## src/rtl/lsu_pkg.sv

```systemverilog
// Shared definitions for the load/store unit: access size codes, FSM states
// and the alignment check used when a request is accepted.
package lsu_pkg;

  localparam logic [1:0] SZ_BYTE    = 2'b00;
  localparam logic [1:0] SZ_HALF    = 2'b01;
  localparam logic [1:0] SZ_WORD    = 2'b10;
  localparam logic [1:0] SZ_ILLEGAL = 2'b11;

  typedef enum logic [1:0] {
    IDLE = 2'b00,
    RD   = 2'b01,
    WR   = 2'b10,
    RESP = 2'b11
  } lsu_state_e;

  // True when the low address bits are not a multiple of the access size.
  function automatic logic access_misaligned(input logic [1:0] size, input logic [1:0] addr_lo);
    logic bad;
    bad = 1'b0;
    case (size)
      SZ_HALF: bad = addr_lo[0];
      SZ_WORD: bad = (addr_lo != 2'b00);
      default: bad = 1'b0;
    endcase
    return bad;
  endfunction

endpackage

```

## src/rtl/load_store_unit_if.sv

```systemverilog
// Request/response handshake plus data-memory bus of the load/store unit.
//
// Handshake: a request transfers on a rising edge where req_valid and
// req_ready are both high; the requester keeps every req_* field stable
// while req_valid is high and req_ready is low. resp_valid is a single-cycle
// pulse with no back-pressure; resp_rdata/resp_err are qualified by it.
//
// The slave modport is the LSU. The master modport is the other side, i.e.
// the memory stage driving requests together with the data memory
// answering on mem_rd.
interface load_store_unit_if;
  logic        req_valid;
  logic        req_ready;
  logic        req_we;
  logic [1:0]  req_size;
  logic        req_unsigned;
  logic [31:0] req_addr;
  logic [31:0] req_wdata;
  logic        resp_valid;
  logic [31:0] resp_rdata;
  logic        resp_err;
  logic        mem_we;
  logic [31:0] mem_a;
  logic [31:0] mem_wd;
  logic [31:0] mem_rd;

  modport slave (
    input  req_valid, req_we, req_size, req_unsigned, req_addr, req_wdata, mem_rd,
    output req_ready, resp_valid, resp_rdata, resp_err, mem_we, mem_a, mem_wd
  );

  modport master (
    output req_valid, req_we, req_size, req_unsigned, req_addr, req_wdata, mem_rd,
    input  req_ready, resp_valid, resp_rdata, resp_err, mem_we, mem_a, mem_wd
  );
endinterface

```

## src/rtl/lsu_lane_align.sv

```systemverilog
// Little-endian lane handling: extracts and extends a load lane from the
// memory word, and merges a right-aligned store lane into the old word.
module lsu_lane_align
  import lsu_pkg::*;
(
  input  logic [31:0] rd_word,
  input  logic [31:0] st_data,
  input  logic [1:0]  size,
  input  logic [1:0]  addr_lo,
  input  logic        is_unsigned,
  output logic [31:0] ld_data,
  output logic [31:0] merged
);

  logic [4:0]  shamt;
  logic [31:0] shifted;
  logic [31:0] lane_mask;
  logic [31:0] lane_data;

  assign shamt = {addr_lo, 3'b000};

  // Load path: shift the addressed lane down to bit 0, then extend it.
  always_comb begin
    shifted = rd_word >> shamt;
    ld_data = shifted;
    case (size)
      SZ_BYTE: ld_data = {{24{~is_unsigned & shifted[7]}}, shifted[7:0]};
      SZ_HALF: ld_data = {{16{~is_unsigned & shifted[15]}}, shifted[15:0]};
      default: ld_data = shifted;
    endcase
  end

  // Store path: position the new lane and splice it into the old word.
  always_comb begin
    lane_mask = 32'hFFFF_FFFF;
    lane_data = st_data;
    case (size)
      SZ_BYTE: begin
        lane_mask = 32'h0000_00FF << shamt;
        lane_data = {24'h0, st_data[7:0]} << shamt;
      end
      SZ_HALF: begin
        lane_mask = 32'h0000_FFFF << shamt;
        lane_data = {16'h0, st_data[15:0]} << shamt;
      end
      default: begin
        lane_mask = 32'hFFFF_FFFF;
        lane_data = st_data;
      end
    endcase
    merged = (rd_word & ~lane_mask) | (lane_data & lane_mask);
  end

endmodule

```

## src/rtl/load_store_unit.sv

```systemverilog
// Load/store unit: accepts one memory-stage request at a time, reads the
// data memory (combinational read), performs read-modify-write for sub-word
// stores, and rejects misaligned or out-of-range accesses before any memory
// cycle. state_dbg exposes the FSM state.
module load_store_unit
  import lsu_pkg::*;
#(
  parameter int MEM_WORDS = 64
) (
  input  logic                clk,
  input  logic                reset,
  load_store_unit_if.slave    bus,
  output lsu_state_e          state_dbg
);

  localparam logic [29:0] IDX_LIMIT = 30'(MEM_WORDS);

  lsu_state_e  state_q, state_d;
  logic        we_q;
  logic [1:0]  size_q;
  logic        uns_q;
  logic [31:0] addr_q;
  logic [31:0] wr_word_q;
  logic [31:0] rdata_q;
  logic        err_q;

  logic        accept;
  logic        req_err;
  logic [31:0] ld_data;
  logic [31:0] merged;

  assign accept  = bus.req_valid & (state_q == IDLE);
  assign req_err = (bus.req_size == SZ_ILLEGAL)
                 | access_misaligned(bus.req_size, bus.req_addr[1:0])
                 | (bus.req_addr[31:2] >= IDX_LIMIT);

  lsu_lane_align u_align (
    .rd_word     (bus.mem_rd),
    .st_data     (wr_word_q),
    .size        (size_q),
    .addr_lo     (addr_q[1:0]),
    .is_unsigned (uns_q),
    .ld_data     (ld_data),
    .merged      (merged)
  );

  // State register; reset aborts any operation in flight.
  always_ff @(posedge clk) begin
    if (reset) state_q <= IDLE;
    else       state_q <= state_d;
  end

  // Next-state: errors go straight to RESP, word stores skip the read.
  always_comb begin
    state_d = state_q;
    case (state_q)
      IDLE: begin
        if (accept) begin
          if (req_err)                     state_d = RESP;
          else if (!bus.req_we)            state_d = RD;
          else if (bus.req_size == SZ_WORD) state_d = WR;
          else                             state_d = RD;
        end
      end
      RD:      state_d = we_q ? WR : RESP;
      WR:      state_d = RESP;
      RESP:    state_d = IDLE;
      default: state_d = IDLE;
    endcase
  end

  // Request capture, RMW merge and response registers (held between pulses).
  always_ff @(posedge clk) begin
    if (reset) begin
      we_q      <= 1'b0;
      size_q    <= SZ_BYTE;
      uns_q     <= 1'b0;
      addr_q    <= 32'h0;
      wr_word_q <= 32'h0;
      rdata_q   <= 32'h0;
      err_q     <= 1'b0;
    end else begin
      case (state_q)
        IDLE: begin
          if (accept) begin
            we_q      <= bus.req_we;
            size_q    <= bus.req_size;
            uns_q     <= bus.req_unsigned;
            addr_q    <= bus.req_addr;
            wr_word_q <= bus.req_wdata;
            if (req_err) begin
              rdata_q <= 32'h0;
              err_q   <= 1'b1;
            end
          end
        end
        RD: begin
          if (we_q) begin
            wr_word_q <= merged;
          end else begin
            rdata_q <= ld_data;
            err_q   <= 1'b0;
          end
        end
        WR: begin
          rdata_q <= 32'h0;
          err_q   <= 1'b0;
        end
        default: ;
      endcase
    end
  end

  assign bus.req_ready  = (state_q == IDLE);
  assign bus.resp_valid = (state_q == RESP);
  assign bus.resp_rdata = rdata_q;
  assign bus.resp_err   = err_q;
  // Reset in the WR cycle must suppress the write, hence the direct gate.
  assign bus.mem_we     = (state_q == WR) & ~reset;
  assign bus.mem_a      = ((state_q == RD) || (state_q == WR)) ? {addr_q[31:2], 2'b00} : 32'h0;
  assign bus.mem_wd     = (state_q == WR) ? wr_word_q : 32'h0;
  assign state_dbg      = state_q;

endmodule

```

## src/flat_wrapper.sv

```systemverilog
// flat-port wrapper written by rule: the top's interface ports become plain ports
module load_store_unit_flat import lsu_pkg::*;
#(
  parameter int MEM_WORDS = 64
)
  (clk, reset, state_dbg, bus_req_valid, bus_req_we, bus_req_size, bus_req_unsigned, bus_req_addr, bus_req_wdata, bus_mem_rd, bus_req_ready, bus_resp_valid, bus_resp_rdata, bus_resp_err, bus_mem_we, bus_mem_a, bus_mem_wd);
  load_store_unit_if bus_i ();
  input  logic clk;
  input  logic reset;
  output lsu_state_e state_dbg;
  input wire logic [$bits(bus_i.req_valid)-1:0] bus_req_valid;
  input wire logic [$bits(bus_i.req_we)-1:0] bus_req_we;
  input wire logic [$bits(bus_i.req_size)-1:0] bus_req_size;
  input wire logic [$bits(bus_i.req_unsigned)-1:0] bus_req_unsigned;
  input wire logic [$bits(bus_i.req_addr)-1:0] bus_req_addr;
  input wire logic [$bits(bus_i.req_wdata)-1:0] bus_req_wdata;
  input wire logic [$bits(bus_i.mem_rd)-1:0] bus_mem_rd;
  output wire logic [$bits(bus_i.req_ready)-1:0] bus_req_ready;
  output wire logic [$bits(bus_i.resp_valid)-1:0] bus_resp_valid;
  output wire logic [$bits(bus_i.resp_rdata)-1:0] bus_resp_rdata;
  output wire logic [$bits(bus_i.resp_err)-1:0] bus_resp_err;
  output wire logic [$bits(bus_i.mem_we)-1:0] bus_mem_we;
  output wire logic [$bits(bus_i.mem_a)-1:0] bus_mem_a;
  output wire logic [$bits(bus_i.mem_wd)-1:0] bus_mem_wd;
  assign bus_i.req_valid = bus_req_valid;
  assign bus_i.req_we = bus_req_we;
  assign bus_i.req_size = bus_req_size;
  assign bus_i.req_unsigned = bus_req_unsigned;
  assign bus_i.req_addr = bus_req_addr;
  assign bus_i.req_wdata = bus_req_wdata;
  assign bus_i.mem_rd = bus_mem_rd;
  assign bus_req_ready = bus_i.req_ready;
  assign bus_resp_valid = bus_i.resp_valid;
  assign bus_resp_rdata = bus_i.resp_rdata;
  assign bus_resp_err = bus_i.resp_err;
  assign bus_mem_we = bus_i.mem_we;
  assign bus_mem_a = bus_i.mem_a;
  assign bus_mem_wd = bus_i.mem_wd;
  load_store_unit #(.MEM_WORDS(MEM_WORDS)) u_core (.clk(clk), .reset(reset), .bus(bus_i), .state_dbg(state_dbg));
endmodule
```

## config.mk

```make
export PLATFORM = ihp-sg13g2
export DESIGN_NAME = load_store_unit_flat
export DESIGN_NICKNAME = d
export VERILOG_FILES = /design/src/rtl/lsu_pkg.sv /design/src/rtl/load_store_unit_if.sv /design/src/rtl/lsu_lane_align.sv /design/src/rtl/load_store_unit.sv /design/src/flat_wrapper.sv
export SDC_FILE = /design/constraint.sdc
export NUM_CORES = 1
export LEC_CHECK = 0
export ABC_CLOCK_PERIOD_IN_PS = 1100
export BUFFER_PORTS_ARGS = -buffer_cell sg13g2_buf_2
export CORE_MARGIN = 35
export CORE_UTILIZATION = 48
export CTS_CLUSTER_DIAMETER = 80
export CTS_CLUSTER_SIZE = 4
export DETAILED_ROUTE_END_ITERATION = 7
export PLACE_DENSITY = 0.85
export SYNTH_ARGS = -nofsm -noshare
export SYNTH_HDL_FRONTEND = slang
export SYNTH_SLANG_ARGS = --single-unit
```

## constraint.sdc

```tcl
create_clock -name clk -period 1.1 [get_ports clk]
set_clock_uncertainty 0.1 [all_clocks]
set_input_delay 0.055 -clock clk [delete_from_list [all_inputs] [get_ports clk]]
set_output_delay 0.055 -clock clk [all_outputs]
set_load 0.05 [all_outputs]
```

==> flow_summary.yaml, run 1 <==
final_layout:
  antenna_cells: 0
  drive_above_1_share_pct: 37.6
  area_delta_synth_final_pct: 71.8
  nFillCells: 697
  register_area_um2: 5050
  multi_input_area_um2: 6620
  nets: 1482
logic_synthesis:
  synthSimpleGateAreaFrac_pct: 21.0
  synth_warnings: 1
  synth_compound_area_share_pct: 23.9
  synth_xor_area_share_pct: 0
  synth_mux_area_share_pct: 4.82
  ys_ff_latch: 103
  yosys_most_used_dff: "dfrbpq_1"
  avgSynthCellArea_um2: 14.4
  synth_cell_type_count: 34
  synth_cells: 840
  synthTopCellsByArea: "dfrbpq_1 (42%), a21oi_1 (8.2%), o21ai_1 (8.2%), and2_1 (7.9%), nand2_1 (7.4%)"
  synthDominantCellAreaShare_pct: 41.8
  synth_top_cell_by_area: "dfrbpq_1"
  syn_area_um2: 12100
  synth_comb_area_leader: "compound AO/OA/AOI/OAI gates"
  synth_seq_area_share_pct: 41.8
sta:
  drv_fanout: 1
  setup_violations: 169
  rsz0062_at_grt: "true"
  finalMaxSlewViolations: 0
  finalHoldWorstSlack_ns: 0.0538
  timing.fmax_mhz: 702
  min_period_over_period_pct: 130
  worstMarginPinSlew_ns: 0.297
  relSlewSlack_pct: 88.2
  hold_viol_final: 0
  setup_slack_ns: -0.325
  min_period_ns: 1.43
cts:
  cts_buffers: 17
  cts_sinks: 103
  cts_max_path_buffers: 2
  cts_tree: "done"
  clk_pin_slew_worst_paths_ns: 0.04
  cts_max_level: 4
  cts_root_buf: "buf_8"
  clk_latency_ns: 0.31
global_routing:
  grt_pass1_wl_um: 71100
  antenna_found_initial: 0
  track_usage_pct: 12.5
  grt_max_degree: 17
  grt_overflow: 0
  grt_pass1_vias: 8679
route:
  wl_metal2_um: 25100
  first_iter_violations: 1268
  drtPass1Iterations: 5
  via_per_inst: 6.93
  drcViolationCount: 0
  wl_per_cell_um: 41.1
  route.metal4.wl_um: 12100
  routed_wl_um: 57000
  wl_metal3_um: 19400
  num_vias: 9603
  ant_nets: 0
worst_setup_path:
  crit_arrival_ns: 1.48
  crit_chain: "buf_8 -> buf_1 -> nand2_1 -> o21ai_1 -> a22oi_1 -> a21o_1 -> a21oi_2"
  startpoint: "u_core.addr_q[0]$_SDFFE_PP0P_"
  slowest_delay_ns: 0.24
  critical_path.max_fanout: 5
  crit_path_end_kind: "flip-flop"
  worst_r2r_path_depth: 7
  crit_type: "reg2reg"
  r2r_slack_ns: -0.33
  r2r_start: "u_core.addr_q[0]$_SDFFE_PP0P_"
  crit_end: "u_core.wr_word_q[28]$_SDFFE_PP0P_"
  startpoint_type: "flip-flop"
  crit_slowest_cell: "dfrbpq_2"
  rr_endpoint: "u_core.wr_word_q[28]$_SDFFE_PP0P_"
  required_ns: 1.16
floorplanning:
  ios: 205
  core_um2: 24500
  die_area_um2: 52300
  rows: 41
  taps: 0
  die_x_um: 229
  start_util_pct: 49.2
  die_h_um: 229
hold_path:
  min_path_type: "in2reg"
outcome:
  outcome: "finished, violations left"
  violations: "fanout limit, setup timing"
placement:
  gp_congestion: 0.562
  dp_hpwl_um: 30800
  port_buffers: 202
run:
  drv_cap: 0
pwr:
  power_w: 0.0124
  p_leak_nw: 522
  peakVddDrop_mv: 19.6
  power_density_nw_per_um2: 598
-- final cells by class --
class | instances | area share, %
multi-input cells | 619 | 31.9
clock buffers | 17 | 3.61
repair buffers | 493 | 35.1
clock inverters | 9 | 0.236
flip-flops and latches | 103 | 24.4
inverters | 40 | 1.07
tie cells | 105 | 3.67
-- routing by layer --
layer   share of wire (%)  track usage [%]  vias to the layer above
Metal1                  -                -                     3915
Metal2                 44             31.7                     4432
Metal5               0.65           0.0799                        -
Metal3                 34             15.0                     1175
Metal4                 21             5.56                       81
-- power by group --
group          internal [W]  total, W  switching (W)
Sequential          0.00542   0.00558       0.000160
Combinational       0.00158   0.00335        0.00177
Clock               0.00221   0.00348        0.00127
-- synthesized netlist by cell type (13+ instances only) --
master	number
and2_1	105
a22oi_1	25
mux2_1	30
dfrbpq_1	103
nor2_1	22
a21oi_1	109
nand2_1	124
inv_1	38
buf_2	17
a221oi_1	16
buf_1	42
nand2b_1	13
o21ai_1	109
a21o_1	27
-- metrics by stage --
step / util (%) / worst slack, ns / setup TNS, ns / area, um2 / std cells
3_5_place_dp: 64.0 / -0.247 / -16.07 / 15700 / 1225
3_3_place_gp: 64.0 / -0.185 / -12.91 / 15700 / 1225
6_report: 84.5 / -0.325 / -36.56 / 20800 / 1386
4_1_cts: 81.5 / -0.229 / -16.72 / 20000 / 1372
2_1_floorplan: - / -0.162 / -9.79 / 13300 / 943
5_1_grt: 84.5 / -0.386 / -46.08 / 20800 / 1386
-- what timing repair did --
item | 4_1_cts | 5_1_grt
setup buffers | 33 | 18
setup endpoints to repair | 143 | 170
pin swaps | 53 | 28
hold endpoints to repair | 79 | 0
resized for setup | 229 | 91
hold buffers | 89 | 0
-- cell families (layout without fill, tap and decap cells) --
group	Yosys count	count (layout)
simple gates	298	298
buf+inv	116	559
compound gates	290	290
mux	31	31
flops	103	103
other cells	2	105
-- critical path, delay by kind of cell (launching register included) --
family | cells | cell delay (ns)
AO/OA/AOI/OAI | 4 | 0.54
buffers and inverters | 2 | 0.26
flip-flops | 1 | 0.24
AND/OR/NAND/NOR | 1 | 0.14
-- worst min-delay path by stage --
stage                                        end  cells past startpoint              from
6_report       u_core.wr_word_q[22]$_SDFFE_PP0P_                      4    bus_mem_rd[22]
5_1_grt        u_core.wr_word_q[22]$_SDFFE_PP0P_                      4    bus_mem_rd[22]
4_1_cts        u_core.wr_word_q[19]$_SDFFE_PP0P_                      4    bus_mem_rd[19]
3_5_place_dp       u_core.addr_q[6]$_SDFFE_PP0P_                      3   bus_req_addr[6]
3_3_place_gp           u_core.uns_q$_SDFFE_PP0P_                      3  bus_req_unsigned
2_1_floorplan     u_core.addr_q[15]$_SDFFE_PP0P_                      2  bus_req_addr[15]
-- state kept, by name, indices dropped and copies added (netlist names) --
register and count:
u_core.addr_q 32, u_core.bus.resp_err 1, u_core.bus.resp_rdata 32, u_core.size_q 2, u_core.state_dbg 2, u_core.uns_q 1
u_core.we_q 1, u_core.wr_word_q 32
-- placed cells by master, fill, tap and decap left out, types with 53 or more instances in the layout --
master / Yosys / routed
dlygate4sd3_1: 0 / 89
buf_2: 17 / 166
buf_8: 7 / 110
dfrbpq_1: 103 / 98
a21oi_2: 4 / 60
and2_2: 0 / 63
o21ai_1: 109 / 109
buf_1: 42 / 96
nand2_1: 124 / 80
a21oi_1: 109 / 53
tiehi: 1 / 103
(Power assumes the default switching activity.)
==> run 2: changes to the inputs <==
BUFFER_PORTS_ARGS = -buffer_cell sg13g2_buf_4   (was -buffer_cell sg13g2_buf_2)
==> run 2 against run 1 <==
  * The run still ends with fanout limit, setup timing unresolved
  * Wire length grew 4.4%
  * Global-route usage grew 0.53 points
  * Total power up 2.2%
  * Critical path type unchanged
==> flow_summary.yaml, run 2 (synthesis gave the netlist of run 1 again) <==
global_routing:
  grt_max_degree: 17
  track_usage_pct: 13.0
  grt_pass1_vias: 8787
  grt_pass1_wl_um: 74200
  antenna_found_initial: 0
  grt_overflow: 0
pwr:
  p_leak_nw: 483
  peakVddDrop_mv: 8.75
  power_w: 0.0127
  power_density_nw_per_um2: 584
floorplanning:
  die_area_um2: 52300
  start_util_pct: 49.2
  rows: 41
  ios: 205
  taps: 0
  die_x_um: 229
  die_h_um: 229
  core_um2: 24500
worst_setup_path:
  critical_path.max_fanout: 8
  required_ns: 1.18
  worst_r2r_path_depth: 8
  crit_arrival_ns: 1.54
  crit_path_end_kind: "flip-flop"
  crit_type: "reg2reg"
  startpoint_type: "flip-flop"
final_layout:
  nFillCells: 622
  nets: 1527
  multi_input_area_um2: 6560
  fin_cells: 1436
  drive_above_1_share_pct: 36.9
  area_delta_synth_final_pct: 79.7
  post-route-cell-area_um2: 21700
  antenna_cells: 0
  register_area_um2: 5060
  most-common-layout-cells: "buf_4 (150), buf_8 (127), buf_1 (125)"
  final_common_cell: "buf_4"
  fin_util_pct: 88.5
placement:
  place_inst: 1235
  gp_congestion: 0.538
  dp_hpwl_um: 31900
  port_buffers: 202
  dpl_cell_area_um2: 17000
cts:
  cts_buffers: 17
  cts_max_path_buffers: 2
  clk_latency_ns: 0.31
  cts_root_buf: "buf_8"
  cts_tree: "done"
  cts_max_level: 4
  clk_pin_slew_worst_paths_ns: 0.04
  cts_sinks: 103
outcome:
  violations: "fanout limit, setup timing"
  outcome: "finished, violations left"
sta:
  finalMaxSlewViolations: 0
  drv_fanout: 1
  finalHoldWorstSlack_ns: 0.0318
  timing.fmax_mhz: 685
  setup_violations: 169
  min_period_over_period_pct: 133
  setup_slack_ns: -0.360
  hold_viol_final: 0
  worstMarginPinSlew_ns: 0.276
  min_period_ns: 1.46
  rsz0062_at_grt: "true"
  relSlewSlack_pct: 89.0
route:
  wl_per_cell_um: 41.4
  num_vias: 10000
  via_per_inst: 6.97
  ant_nets: 0
  drtPass1Iterations: 5
  first_iter_violations: 1315
  drcViolationCount: 0
  routed_wl_um: 59500
hold_path:
  min_path_type: "in2reg"
  holdPathStages: 4
run:
  drv_cap: 0
[run 2: power breakdown]
group / switching, W / internal (W) / total (W)
Clock: 0.00134 / 0.00226 / 0.00360
Combinational: 0.00179 / 0.00169 / 0.00348
Sequential: 0.000169 / 0.00542 / 0.00559
[run 2: per-stage QoR]
stage	setup slack, ns	setup TNS, ns
floorplan	-0.162	-9.79
global placement	-0.179	-11.49
detailed placement	-0.236	-14.40
CTS	-0.241	-18.75
global route	-0.388	-48.12
finish	-0.360	-38.94
[run 2: worst paths after layout]
| check | startpoint | end | slack [ns] |
|---|---|---|---|
| hold reg to reg | u_core.addr_q[6]$_SDFFE_PP0P_ | u_core.addr_q[6]$_SDFFE_PP0P_ | 0.20 |
| setup reg to reg | u_core.addr_q[1]$_SDFFE_PP0P_ | u_core.wr_word_q[20]$_SDFFE_PP0P_ | -0.36 |
| setup / recovery | u_core.addr_q[1]$_SDFFE_PP0P_ | u_core.wr_word_q[20]$_SDFFE_PP0P_ | -0.36 |
| hold / removal | bus_mem_rd[10] | u_core.wr_word_q[10]$_SDFFE_PP0P_ | 0.03 |
[run 2: layer usage]
layer / up-vias / wire length, um / GRT usage [%]
Metal5: - / 349 / 0.0533
Metal4: 69 / 12900 / 5.46
Metal3: 1278 / 20000 / 15.7
Metal2: 4635 / 26200 / 33.4
Metal1: 4026 / - / -
[run 2: area by class of cell]
cell class | count | area share, %
sequential | 103 | 23.3
inverter | 40 | 1.04
clock buffer | 22 | 3.62
multi-input combinational | 619 | 30.2
timing repair buffer | 538 | 38.1
clock inverter | 9 | 0.226
tie | 105 | 3.51
[run 2: what timing repair did]
item	4_1_cts	5_1_grt
pin swaps	55	45
setup buffers	44	40
cloned	0	0
endpoints found under the setup margin	163	168
endpoints found under the hold margin	81	0
resized for setup	156	88
hold buffers	93	0
[run 2: critical path: stages, from the launching register on]
cell	delay, ns
dfrbpq_2	0.26
buf_2	0.12
buf_8	0.08
nand2b_2	0.07
buf_2	0.13
nor2_1	0.13
o21ai_1	0.18
a21o_1	0.16
a21oi_1	0.09
==> run 3: changes to the inputs <==
ABC_AREA = 1   (was default)
ABC_CLOCK_PERIOD_IN_PS = default   (was 1100)
CORE_ASPECT_RATIO = 1.75   (was default)
==> run 3 against run 2 <==
  * The flow still finishes with violations (fanout limit, setup timing)
  * Area after synthesis fell by 1.4%
  * Sequential cell count stayed put
  * Non-clock buffer count fell by 19
  * Sequential power increased by 3%
  * First-iteration DRC count is 13% lower
  * Final area up 0.68%
  * Via count down 2.3%
  * Clock-buffer cell count is 1 higher
  * Synthesized cell count is 9.4% higher
  * Core utilization up 1.5 points
==> flow_summary.yaml, run 3 <==
logic_synthesis:
  synth_top_cell_by_area: "dfrbpq_1"
  synthDominantCellAreaShare_pct: 42.3
  synth_mux_area_share_pct: 0
  synthTopCellsByCount: "nand2_1 (165), a21oi_1 (132), o21ai_1 (132), dfrbpq_1 (103), nor2_1 (98)"
  synthTopCellsByArea: "dfrbpq_1 (42%), a21oi_1 (10%), nand2_1 (10%), o21ai_1 (10%), nor2_1 (6.0%)"
  synth_comb_area_leader: "simple AND/OR/NAND/NOR gates"
  synth_xor_area_share_pct: 0
  yosys_most_used_dff: "dfrbpq_1"
  ys_ff_latch: 103
  synth_cells: 919
  syn_area_um2: 11900
  synth_seq_area_share_pct: 42.3
  synth_most_common_cell: "nand2_1"
  avgSynthCellArea_um2: 13.0
  synthSimpleGateAreaFrac_pct: 25.1
  synth_warnings: 1
  synth_cell_type_count: 26
  synth_compound_area_share_pct: 22.1
floorplanning:
  core_um2: 24300
  taps: 0
  ios: 205
  rows: 54
  die_x_um: 189
  die_h_um: 278
  start_util_pct: 49.0
  die_area_um2: 52700
final_layout:
  antenna_cells: 0
  drive_above_1_share_pct: 35.6
  fin_cells: 1504
  final_common_cell: "buf_4"
  most-common-layout-cells: "buf_4 (139), o21ai_1 (132), buf_1 (131)"
  nets: 1594
  area_delta_synth_final_pct: 83.5
run:
  drv_cap: 0
route:
  num_vias: 9781
  routed_wl_um: 54500
  wl_per_cell_um: 36.2
  wl_metal2_um: 25300
  wl_metal3_um: 18900
  ant_nets: 0
  via_per_inst: 6.50
  drcViolationCount: 0
  first_iter_violations: 1148
  highest_layer: "Metal5"
  drtPass1Iterations: 5
  route.metal4.wl_um: 10300
sta:
  relSlewSlack_pct: 89.8
  timing.fmax_mhz: 689
  setup_slack_ns: -0.352
  hold_viol_final: 0
  drv_fanout: 1
  finalMaxSlewViolations: 0
  min_period_ns: 1.45
  worstMarginPinSlew_ns: 0.256
  min_period_over_period_pct: 132
  finalHoldWorstSlack_ns: 0.00956
  rsz0062_at_grt: "true"
  setup_violations: 167
placement:
  port_buffers: 202
  gp_congestion: 0.564
  dp_hpwl_um: 32100
  place_inst: 1348
worst_setup_path:
  crit_arrival_ns: 1.53
  crit_buf_inv: 4
  critical_path.max_fanout: 4
  crit_chain: "inv_2 -> nor2_2 -> buf_1 -> buf_2 -> buf_1 -> nand3_1 -> o21ai_1 -> nand2_1 -> nand3_1 -> nand2b_1 -> a21oi_1"
  crit_path_end_kind: "flip-flop"
  startpoint_type: "flip-flop"
  crit_type: "reg2reg"
  critical-path-top-delay-family: "simple AND/OR/NAND/NOR gates"
  crit_slowest_cell: "dfrbpq_1"
  slowest_delay_ns: 0.21
  required_ns: 1.18
pwr:
  power_density_nw_per_um2: 628
  peakVddDrop_mv: 17.3
  p_leak_nw: 459
cts:
  cts_max_path_buffers: 2
  clk_pin_slew_worst_paths_ns: 0.03
  clk_latency_ns: 0.31
  cts_tree: "done"
  cts_sinks: 103
  cts_max_level: 4
  cts_buffers: 17
  cts_root_buf: "buf_8"
global_routing:
  grt_overflow: 0
  grt_pass1_wl_um: 69600
  track_usage_pct: 12.0
  grt_max_degree: 17
  grt_pass1_vias: 8606
  antenna_found_initial: 0
hold_path:
  min_path_type: "in2reg"
outcome:
  outcome: "finished, violations left"
  violations: "fanout limit, setup timing"
-- run 3: repair_timing --
| item | 4_1_cts | 5_1_grt |
|---|---|---|
| cloned | 0 | 0 |
| setup endpoints to repair | 144 | 168 |
| hold endpoints to repair | 78 | 0 |
| setup buffers | 28 | 29 |
| hold buffers | 78 | 0 |
| pin swaps | 39 | 47 |
| resized for setup | 172 | 132 |
-- run 3: path summary, 6_finish.rpt --
path,start,to,slack (ns),cells after the start
worst max-delay path,u_core.size_q[0]$_SDFFE_PP0P_,u_core.wr_word_q[22]$_SDFFE_PP0P_,-0.35,11
worst min-delay path,bus_mem_rd[19],u_core.wr_word_q[19]$_SDFFE_PP0P_,0.01,5
worst max register to register,u_core.size_q[0]$_SDFFE_PP0P_,u_core.wr_word_q[22]$_SDFFE_PP0P_,-0.35,11
worst min register to register,u_core.bus.resp_rdata[29]$_SDFFE_PP0P_,u_core.bus.resp_rdata[29]$_SDFFE_PP0P_,0.20,2
-- run 3: cell type report --
cell class                      instances  area (um2)
Clock buffer                           23         793
Inverter                               82         515
Timing Repair Buffer                  519        8320
Clock inverter                          9        49.0
Fill cell                             592        2440
Sequential cell                       103        5050
Multi-Input combinational cell        663        6360
Tie cell                              105         762
-- run 3: cell families (layout without fill, tap and decap cells) --
logic type             after synthesis  after routing
other                                2            105
and+or+nand+nor                    380            380
AOI/OAI and AO/OA                  283            283
buffers and inverters              151            633
DFF                                103            103
-- run 3: power breakdown --
part	switching [W]	internal [W]	total, W
logic	0.00231	0.00216	0.00447
clock network	0.00125	0.00227	0.00352
registers	0.000204	0.00555	0.00575
total	0.00376	0.00997	0.0137
-- run 3: metal layers --
layer,vias up,GRT usage (%)
Metal5,-,0
Metal4,8,4.38
Metal3,1066,14.5
Metal2,4558,31.5
Metal1,4149,-
-- run 3: through the flow --
stage / setup TNS [ns] / total power, W / cell area [um2] / setup WS, ns / util, %
after global routing: -49.18 / 0.0141 / 21900 / -0.418 / 90.0
after CTS: -22.04 / 0.0128 / 20600 / -0.194 / 85.0
after detailed placement: -6.94 / 0.00871 / 17100 / -0.155 / 70.2
final: -37.97 / 0.0137 / 21900 / -0.352 / 90.0
after global placement: -4.85 / 0.00864 / 17100 / -0.117 / 70.2
after floorplan: -7.26 / 0.00749 / 13100 / -0.113 / -
-- run 3: worst reg2reg max path, stage by stage (launching register included) --
cell and delay, ns:
dfrbpq_1 0.21, inv_2 0.07, nor2_2 0.16, buf_1 0.12, buf_2 0.10, buf_1 0.07, nand3_1 0.08, o21ai_1 0.09
nand2_1 0.13, nand3_1 0.07, nand2b_1 0.06, a21oi_1 0.07
